`src/rtl/timer_pkg.sv`:
```
// Shared types and default widths for the loadable down-counter timer.
// Imported by the timer top and its prescaler.
package timer_pkg;

  localparam int WIDTH_D      = 4;
  localparam int PRESCALE_W_D = 8;
  localparam int WRAP_W_D     = 4;

  typedef enum logic [1:0] {
    IDLE  = 2'd0,
    ARMED = 2'd1,
    RUN   = 2'd2,
    DONE  = 2'd3
  } state_t;

endpackage

```
`src/rtl/tick_prescaler.sv`:
```
// Prescaler for the down-counter timer: emits a tick every div+1
// enabled cycles, restarting from zero on clear.
module tick_prescaler
  import timer_pkg::*;
#(
  parameter int PRESCALE_W = PRESCALE_W_D
) (
  input  logic                  clk,
  input  logic                  rst,
  input  logic                  clear,
  input  logic                  en,
  input  logic [PRESCALE_W-1:0] div,
  output logic                  tick
);

  logic [PRESCALE_W-1:0] cnt_q;

  assign tick = en && (cnt_q == div);

  always_ff @(posedge clk or negedge rst) begin
    if (!rst) begin
      cnt_q <= '0;
    end else if (clear) begin
      cnt_q <= '0;
    end else if (en) begin
      cnt_q <= tick ? '0 : cnt_q + PRESCALE_W'(1);
    end
  end

endmodule

```
`src/rtl/down_counter_timer.sv`:
```
// Loadable down-counter/timer with prescaler, terminal-count pulse,
// done handshake and optional auto-reload with saturating wrap count.
module down_counter_timer
  import timer_pkg::*;
#(
  parameter int WIDTH      = WIDTH_D,
  parameter int PRESCALE_W = PRESCALE_W_D,
  parameter int WRAP_W     = WRAP_W_D
) (
  input  logic                  clk,
  input  logic                  rst,
  input  logic                  load_valid,
  output logic                  load_ready,
  input  logic [WIDTH-1:0]      load_value,
  input  logic                  auto_reload,
  input  logic [PRESCALE_W-1:0] prescale,
  input  logic                  start,
  input  logic                  stop,
  output logic [WIDTH-1:0]      count,
  output logic                  busy,
  output logic                  tc,
  output logic                  done_valid,
  input  logic                  done_ready,
  output logic [WRAP_W-1:0]     wraps
);

  localparam logic [WIDTH-1:0] ONE = WIDTH'(1);

  state_t                state_q;
  state_t                state_d;
  logic [WIDTH-1:0]      count_q;
  logic [WIDTH-1:0]      reload_q;
  logic [WRAP_W-1:0]     wraps_q;
  logic [PRESCALE_W-1:0] div_q;
  logic                  auto_q;
  logic                  tc_q;
  logic                  tick;

  logic load_acc;
  logic start_acc;
  logic zero_start;
  logic stop_acc;
  logic dec;
  logic term_rl;
  logic term_end;

  tick_prescaler #(
    .PRESCALE_W(PRESCALE_W)
  ) u_presc (
    .clk  (clk),
    .rst  (rst),
    .clear(start_acc | stop_acc),
    .en   (state_q == RUN),
    .div  (div_q),
    .tick (tick)
  );

  always_ff @(posedge clk or negedge rst) begin
    if (!rst) begin
      state_q <= IDLE;
    end else begin
      state_q <= state_d;
    end
  end

  always_comb begin
    state_d    = state_q;
    load_acc   = 1'b0;
    start_acc  = 1'b0;
    zero_start = 1'b0;
    stop_acc   = 1'b0;
    dec        = 1'b0;
    term_rl    = 1'b0;
    term_end   = 1'b0;
    unique case (state_q)
      IDLE: begin
        if (load_valid) begin
          load_acc = 1'b1;
          state_d  = ARMED;
        end
      end
      ARMED: begin
        // load beats start; stop beats start
        if (load_valid) begin
          load_acc = 1'b1;
        end else if (start && !stop) begin
          start_acc = 1'b1;
          if (count_q == '0) begin
            zero_start = 1'b1;
            state_d    = DONE;
          end else begin
            state_d = RUN;
          end
        end
      end
      RUN: begin
        if (stop) begin
          stop_acc = 1'b1;
          state_d  = ARMED;
        end else if (tick) begin
          if (count_q != ONE) begin
            dec = 1'b1;
          end else if (auto_q) begin
            term_rl = 1'b1;
          end else begin
            term_end = 1'b1;
            state_d  = DONE;
          end
        end
      end
      DONE: begin
        if (done_ready) begin
          state_d = IDLE;
        end
      end
      default: state_d = IDLE;
    endcase
  end

  always_ff @(posedge clk or negedge rst) begin
    if (!rst) begin
      count_q  <= '0;
      reload_q <= '0;
      wraps_q  <= '0;
      div_q    <= '0;
      auto_q   <= 1'b0;
      tc_q     <= 1'b0;
    end else begin
      tc_q <= zero_start | term_rl | term_end;
      unique case (1'b1)
        load_acc: count_q <= load_value;
        dec:      count_q <= count_q - ONE;
        term_rl:  count_q <= reload_q;
        term_end: count_q <= '0;
        default:  count_q <= count_q;
      endcase
      if (load_acc) begin
        reload_q <= load_value;
      end
      if (load_acc) begin
        wraps_q <= '0;
      end else if (term_rl && (wraps_q != '1)) begin
        wraps_q <= wraps_q + WRAP_W'(1);
      end
      // run configuration is frozen from start until the next start
      if (start_acc) begin
        div_q  <= prescale;
        auto_q <= auto_reload;
      end
    end
  end

  assign count      = count_q;
  assign tc         = tc_q;
  assign wraps      = wraps_q;
  assign busy       = (state_q == RUN);
  assign done_valid = (state_q == DONE);
  assign load_ready = (state_q == IDLE) || (state_q == ARMED);

endmodule

```
`config.mk`:
```
export PLATFORM = asap7
export DESIGN_NAME = down_counter_timer
export DESIGN_NICKNAME = d
export VERILOG_FILES = /design/src/rtl/timer_pkg.sv /design/src/rtl/tick_prescaler.sv /design/src/rtl/down_counter_timer.sv
export SDC_FILE = /design/constraint.sdc
export NUM_CORES = 1
export LEC_CHECK = 0
export BUFFER_PORTS_ARGS = -buffer_cell BUFx2_ASAP7_75t_R
export CAP_MARGIN = 20
export CORE_AREA = 0.5 0.5 11.3 11.5
export CORNER = BC
export CTS_CLUSTER_SIZE = 30
export DETAILED_ROUTE_END_ITERATION = 8
export DIE_AREA = 0 0 11.8 12
export SLEW_MARGIN = 25
export SYNTH_ARGS = -nofsm -noshare
export SYNTH_HDL_FRONTEND = slang
export SYNTH_SLANG_ARGS = --single-unit
```
`constraint.sdc`:
```
# times in ps, capacitances in fF
create_clock -name clk -period 200 [get_ports clk]
set_input_delay 40 -clock clk [delete_from_list [all_inputs] [get_ports clk]]
set_output_delay 40 -clock clk [all_outputs]
set_load 2 [all_outputs]
```
==> metrics.md, run 1 <==
| Metric | Value |
|---|---|
| GRT overflow | 0 |
| Tcrit/Tclk final | 0.981 |
| Status | finished, final reports clean |
| Synth warn | 1 |
| Drt pass-1 iters | 4 |
| CP Data Arrival Time | 233 ps |
| Final Worst Setup Slack | around 3.8 ps |
| Slowest CP cell | DFFASRHQNx1 |
| WS Path Type | register to register |
| ANT cells | 0 |
| Longest Clk Path Bufs | 2 |
| Crit-path most repeated cell | OA21x2 |
| Max incr delay on CP | 45 ps |
| Min-Delay Path Class | input port to register |
| Max Fanout on Critical Path | 8 |
| CTS tree | built |
| Die X | about 12 µm |
| Share of cells above drive strength 1 | 0.371 |
| Max-cap violation count | 0 |
| Top cell type's share of synthesized area | 0.447 |
| Top delay family on crit path | simple AND/OR/NAND/NOR gates |
| Vias in the first global route | about 2000 |
| CP startpoint kind | register |
| Nets | 309 |
| CTS clk-pin slew, worst paths | between 15 and 20 ps |
| Final Hold Vio Count | 0 |
| Slew HR | 0.647 |
| First-pass GRT wire length | between 800 and 900 µm |
| Pwr Total | 1.15 mW |
| Cell Area, Synth | 27.1 µm² |
| IO buf count | 30 |
| Largest area contributor in the synthesized netlist | DFFASRHQNx1 |
| Final setup viols | 0 |
| Pin count of the biggest net entering global routing | 33 |
| Worst-skew pair later-pin latency | 42 ps |
| Clk root buf | BUFx4 |
| Max Freq | 5.10 GHz |
| Register area share after synthesis | 0.447 |
| Placed Area | 35.1 µm² |
| Layout area overhead | 35.3% |
| Post-Synthesis Cells | 195 |
| Synth Register Bits | 32 |
| Die Y | between 10 and 15 µm |
| GRT Overall Usage | 0.0482 |
| Power per cell area | 31400 nW/µm² |
| Initial DRC Count | 31 |
| Worst-margin pin slew | 113 ps |
| Lkg Pwr | 19.8 nW |
| Commonest cells after routing, fill and taps aside | 33 x BUFx3, 32 x DFFASRHQNx1, 32 x TIEHIx1, 30 x BUFx2, 25 x INVx1 |
| Worst Path Required | between 200 and 250 ps |
| Unique masters post-synth | 29 |
| Num CTS Buffers | 5 |
| Antenna violation net count after detailed routing | 0 |
| Wire per inst | 1.48 µm |
| Commonest non-fill, non-tap cell in the layout | BUFx3 |
| Std cell rows | 40 |
| Async set or reset register ratio after synthesis | 1.00 |
| Final Critical Period | 196 ps |
| I/O pins | 31 |
| Core box area | 116 µm² |
| Initial Utilization | 0.234 |
| Worst VDD drop | 8680 µV |
| Slew Limit Fails | 0 |
| Dpl hpwl | 424 µm |
| Most used DFF post-synth | DFFASRHQNx1 |
| Critical path cell sequence | XOR2x2 > OR4x1 > BUFx6f > OA21x2 > OR5x1 > OA21x2 |
| Syn_area_per_cell | around 0.14 µm² |
| Crit path buffers/inverters | 1 |
| Gpl congestion | 0.553 |
| Worst hold margin | roughly 9.9 ps |
| Clock sinks | 32 |
| Final wirelength | roughly 550 µm |
| CTS HTree Levels | 2 |
| Layout Skew | 3.43 ps |
| Pre-CTS setup slack | ~0.56 ps |
| DRC Markers | 0 |
| # fillers | 563 |
| Final Cell Area | 36.7 µm² |
| Die area | 142 µm² |
| Via-per-instance ratio | 5.73 |
| Area contributors post-synth | DFFASRHQNx1 45%, AO21x1 6.1%, AND3x1 5.8%, XOR2x2 4.7%, NAND2x1 4.2% |
| CP Capture Type | register |
| Routed via count | 2126 |
==> path summary, 6_finish.rpt <==
path | depth (start not counted) | start | slack, ps | to
max | 6 | u_presc.cnt_q[0] | 4 | state_q[0]
min in group asynchronous | 1 | rst | 12 | reload_q[1]
max in group asynchronous | 1 | rst | 160 | div_q[7]
max reg2reg | 6 | u_presc.cnt_q[0] | 4 | state_q[0]
min | 2 | prescale[2] | 10 | div_q[2]
min reg2reg | 1 | wraps[3] | 45 | wraps[3]
==> kinds of logic (layout without fill, tap and decap cells) <==
kind of cell	Yosys count	after routing	share of synthesized area
buffers and inverters	33	98	0.0655
and+or+nand+nor	74	74	0.257
xor gates and xnor gates	9	9	0.0537
DFF	32	32	0.447
AOI/OAI and AO/OA	46	46	0.176
other	1	32	0.00161
==> power breakdown <==
group,switching (mW),internal [mW],total (mW)
combinational,0.255,0.317,0.572
clock,0.0826,0.149,0.232
sequential,0.0488,0.302,0.351
==> cell type report <==
type,count,area (µm²),share of cell area
clock buffers,8,1.15,0.0314
repair buffers,65,5.37,0.146
tie cells,32,1.40,0.0381
well taps,80,2.33,0.0635
inverters,25,1.09,0.0298
multi-input cells,129,13.3,0.361
flip-flops and latches,32,12.1,0.330
==> cell usage after synthesis (3+ instances only) <==
cell / instances
INVx1: 25
BUFx2: 5
AND3x1: 18
AO32x1: 3
NOR2x1: 5
AO21x1: 19
OAI21x1: 5
OR2x2: 4
OR3x1: 10
OR4x1: 9
XOR2x2: 8
AND2x2: 4
OA211x2: 5
DFFASRHQNx1: 32
NAND2x1: 13
OA21x2: 11
AND4x1: 4
==> what timing repair did <==
item,4_1_cts,5_1_grt
setup buffers,2,3
resized for setup,0,1
hold endpoints to repair,0,0
endpoints found under the setup margin,4,5
pin swaps,1,5
hold buffers,0,0
==> flip-flops by register name, summed over array words and instances, names as in the netlist <==
| register | count |
|---|---|
| count | 4 |
| wraps | 4 |
| div_q | 8 |
| reload_q | 4 |
| state_q | 2 |
| tc | 1 |
| u_presc.cnt_q | 8 |
| auto_q | 1 |
==> metrics by stage <==
step                cells  TNS, ps  utilization
global placement      358        0        0.302
finish                371        0        0.316
CTS                   368        0        0.314
floorplan             226    -8.80            -
detailed placement    358        0        0.302
global route          371   -0.479        0.316
==> metal layers <==
layer	vias to the layer above	GRT usage	wire, µm
M6	0	0	0
M1	832	-	-
M7	-	0	0
M4	15	0.0181	54
M5	0	0.0117	9
M3	119	0.0898	260
M2	1160	0.118	224
Note: power is estimated with default switching activity, not from simulation.
==> run 2: changes to the inputs <==
Settings changed: CORE_AREA 0.5 0.5 11.3 11.5 to 0.5 0.5 10.2 10.4, DIE_AREA 0 0 11.8 12 to 0 0 10.7 10.9, SETUP_SLACK_MARGIN from default to 50.0.
==> run 2 against run 1 <==
  * Die area decreased by 18%
  * Non-clock buffer count increased by 26
  * Combinational power increased by 28%
==> metrics.md, run 2 (synthesized netlist as in run 1, its figures left out) <==
| Metric | Value |
|---|---|
| Core box area | 93.4 µm² (was 116 µm²) |
| Sequential Area | 12.1 µm² (unchanged) |
| Power per cell area | 30700 nW/µm² (was 31400 nW/µm²) |
| I/O pins | 31 (unchanged) |
| GRT overflow | 0 (unchanged) |
| CTS Hold Buffers Added | 0 (unchanged) |
| Final Critical Period | 198 ps (was 196 ps) |
| Wire per inst | 1.54 µm (was 1.48 µm) |
| Max Freq | 5.06 GHz (was 5.10 GHz) |
| CP Capture Type | register (unchanged) |
| WS Path Type | register to register (unchanged) |
| Drt pass-1 iters | 3 (was 4) |
| Final Worst Setup Slack | 2.48 ps (was 3.84 ps) |
| First-pass GRT wire length | 949 µm (was 881 µm) |
| Nets | 337 (was 309) |
| Crit-path most repeated cell | OR4x1 (was OA21x2) |
| Min-Delay Path Class | input port to register (unchanged) |
| Std cell rows | 36 (was 40) |
| Tcrit/Tclk final | 0.988 (was 0.981) |
| RSZ-0062 raised after global routing | yes |
| Antenna violation net count after detailed routing | 0 (unchanged) |
| # fillers | 449 (was 563) |
| Worst Path Required | 234 ps (was 237 ps) |
| Vias in the first global route | 2102 (was 1967) |
| Largest regs | div_q: 8 flops, u_presc.cnt_q: 8 flops (unchanged) |
| Die X | 10.7 µm (was 11.8 µm) |
| Max Fanout on Critical Path | 3 (was 8) |
| Crit path buffers/inverters | 1 (unchanged) |
| Via-per-instance ratio | 5.85 (was 5.73) |
| Clk root buf | BUFx2 (was BUFx4) |
| DRC Markers | 0 (unchanged) |
| Initial Utilization | 0.291 (was 0.234) |
| Critical path cell sequence | XOR2x2 > OR4x1 > OR4x1 > BUFx3 > OR4x1 > AND3x2 (was XOR2x2 > OR4x1 > BUFx6f > OA21x2 > OR5x1 > OA21x2) |
| CTS HTree Levels | 2 (unchanged) |
| Die area | 117 µm² (was 142 µm²) |
| Clock sinks | 32 (unchanged) |
| Initial DRC Count | 76 (was 31) |
| Longest Clk Path Bufs | 2 (unchanged) |
| Slew HR | 0.653 (was 0.647) |
| Slew Limit Fails | 0 (unchanged) |
| Lkg Pwr | 25.6 nW (was 19.8 nW) |
| Final TNS setup | 0 ps (unchanged) |
| Layout Skew | 3.36 ps (was 3.43 ps) |
| IO buf count | 30 (unchanged) |
| Final setup viols | 0 (unchanged) |
| Share of cells above drive strength 1 | 0.478 (was 0.371) |
| Max-cap violation count | 0 (unchanged) |
| Num CTS Buffers | 5 (unchanged) |
| Worst-skew pair later-pin latency | 38 ps (was 42 ps) |
| Routed via count | 2282 (was 2126) |
| Status | finished, final reports clean (unchanged) |
| Worst VDD drop | 6960 µV (was 8680 µV) |
| ANT cells | 0 (unchanged) |
| Final wirelength | 601 µm (was 549 µm) |
| GRT Overall Usage | 0.0640 (was 0.0482) |
| Worst-margin pin slew | 111 ps (was 113 ps) |
| Die Y | 10.9 µm (was 12 µm) |
| Final Hold Vio Count | 0 (unchanged) |
| Gpl congestion | 0.529 (was 0.553) |
| Area of the multi-input gates | 14.4 µm² (was 13.3 µm²) |
| Top delay family on crit path | simple AND/OR/NAND/NOR gates (unchanged) |
| Commonest cells after routing, fill and taps aside | 58 x BUFx3, 32 x DFFASRHQNx1, 32 x TIEHIx1, 26 x BUFx2, 20 x INVx1 (was 33 x BUFx3, 32 x DFFASRHQNx1, 32 x TIEHIx1, 30 x BUFx2, 25 x INVx1) |
| Pin count of the biggest net entering global routing | 33 (unchanged) |
| CTS clk-pin slew, worst paths | 23 ps (was 18 ps) |
| Commonest non-fill, non-tap cell in the layout | BUFx3 (unchanged) |
| Dpl hpwl | 418 µm (was 424 µm) |
| Max incr delay on CP | 48 ps (was 45 ps) |
| CP Data Arrival Time | 232 ps (was 233 ps) |
| Layout area overhead | 49.2% (was 35.3%) |
| Pre-CTS setup slack | 4.29 ps (was 0.559 ps) |
| CP startpoint kind | register (unchanged) |
| CTS tree | built (unchanged) |
| Slowest CP cell | DFFASRHQNx1 (unchanged) |
[run 2: changes by cell type in the layout (fill, tap and decap cells not counted), moves of 2 or more]
cell,previous run,this run
BUFx4,5,0
BUFx12,2,0
NAND2x2,1,10
BUFx2,30,26
BUFx12f,0,2
INVx2,0,3
BUFx3,33,58
NAND2x1,12,4
BUFx6f,2,10
INVx1,25,20
[run 2: where the power goes]
part / internal, mW / switching [mW]
combinational: 0.424 / 0.307
clock: 0.0785 / 0.0820
sequential: 0.301 / 0.0503
[run 2: cell type report]
cell class	count	share of cell area
clock buffer	7	0.0176
inverter	25	0.0299
sequential	32	0.299
multi-input combinational	131	0.355
tie	32	0.0346
tap	72	0.0518
timing repair buffer	91	0.212
[run 2: final timing paths]
kind	from	endpoint	slack (ps)	cells past startpoint
worst max-delay path	u_presc.cnt_q[2]	wraps[2]	2	6
worst min-delay path	auto_reload	auto_q	13	2
worst max register to register	u_presc.cnt_q[2]	wraps[2]	2	6
worst min register to register	reload_q[0]	reload_q[0]	49	2
max in group asynchronous	rst	wraps[2]	158	1
min in group asynchronous	rst	u_presc.cnt_q[5]	17	1
[run 2: per-stage QoR]
| stage | power, mW | cells | utilization | instance area, µm² | hold WS (ps) |
|---|---|---|---|---|---|
| 2_1_floorplan | 0.749 | 226 | - | 28.6 | 23.1 |
| 3_3_place_gp | 0.870 | 344 | 0.366 | 34.2 | 44.6 |
| 3_5_place_dp | 0.872 | 344 | 0.366 | 34.2 | 44.8 |
| 4_1_cts | 1.16 | 378 | 0.410 | 38.3 | 12.3 |
| 5_1_grt | 1.28 | 390 | 0.434 | 40.5 | 9.98 |
| 6_report | 1.24 | 390 | 0.434 | 40.5 | 13.1 |
[run 2: what timing repair did]
action / 4_1_cts / 5_1_grt
pin swaps: 17 / 20
gates resized for setup: 29 / 25
gates cloned: 2 / 1
endpoints found under the setup margin: 41 / 43
setup buffers: 25 / 11
[run 2: layer usage]
metal,routed length (µm),GRT usage
M7,0,0
M6,0,0
M5,14,0.0187
M4,46,0.0167
M3,299,0.124
M2,241,0.153
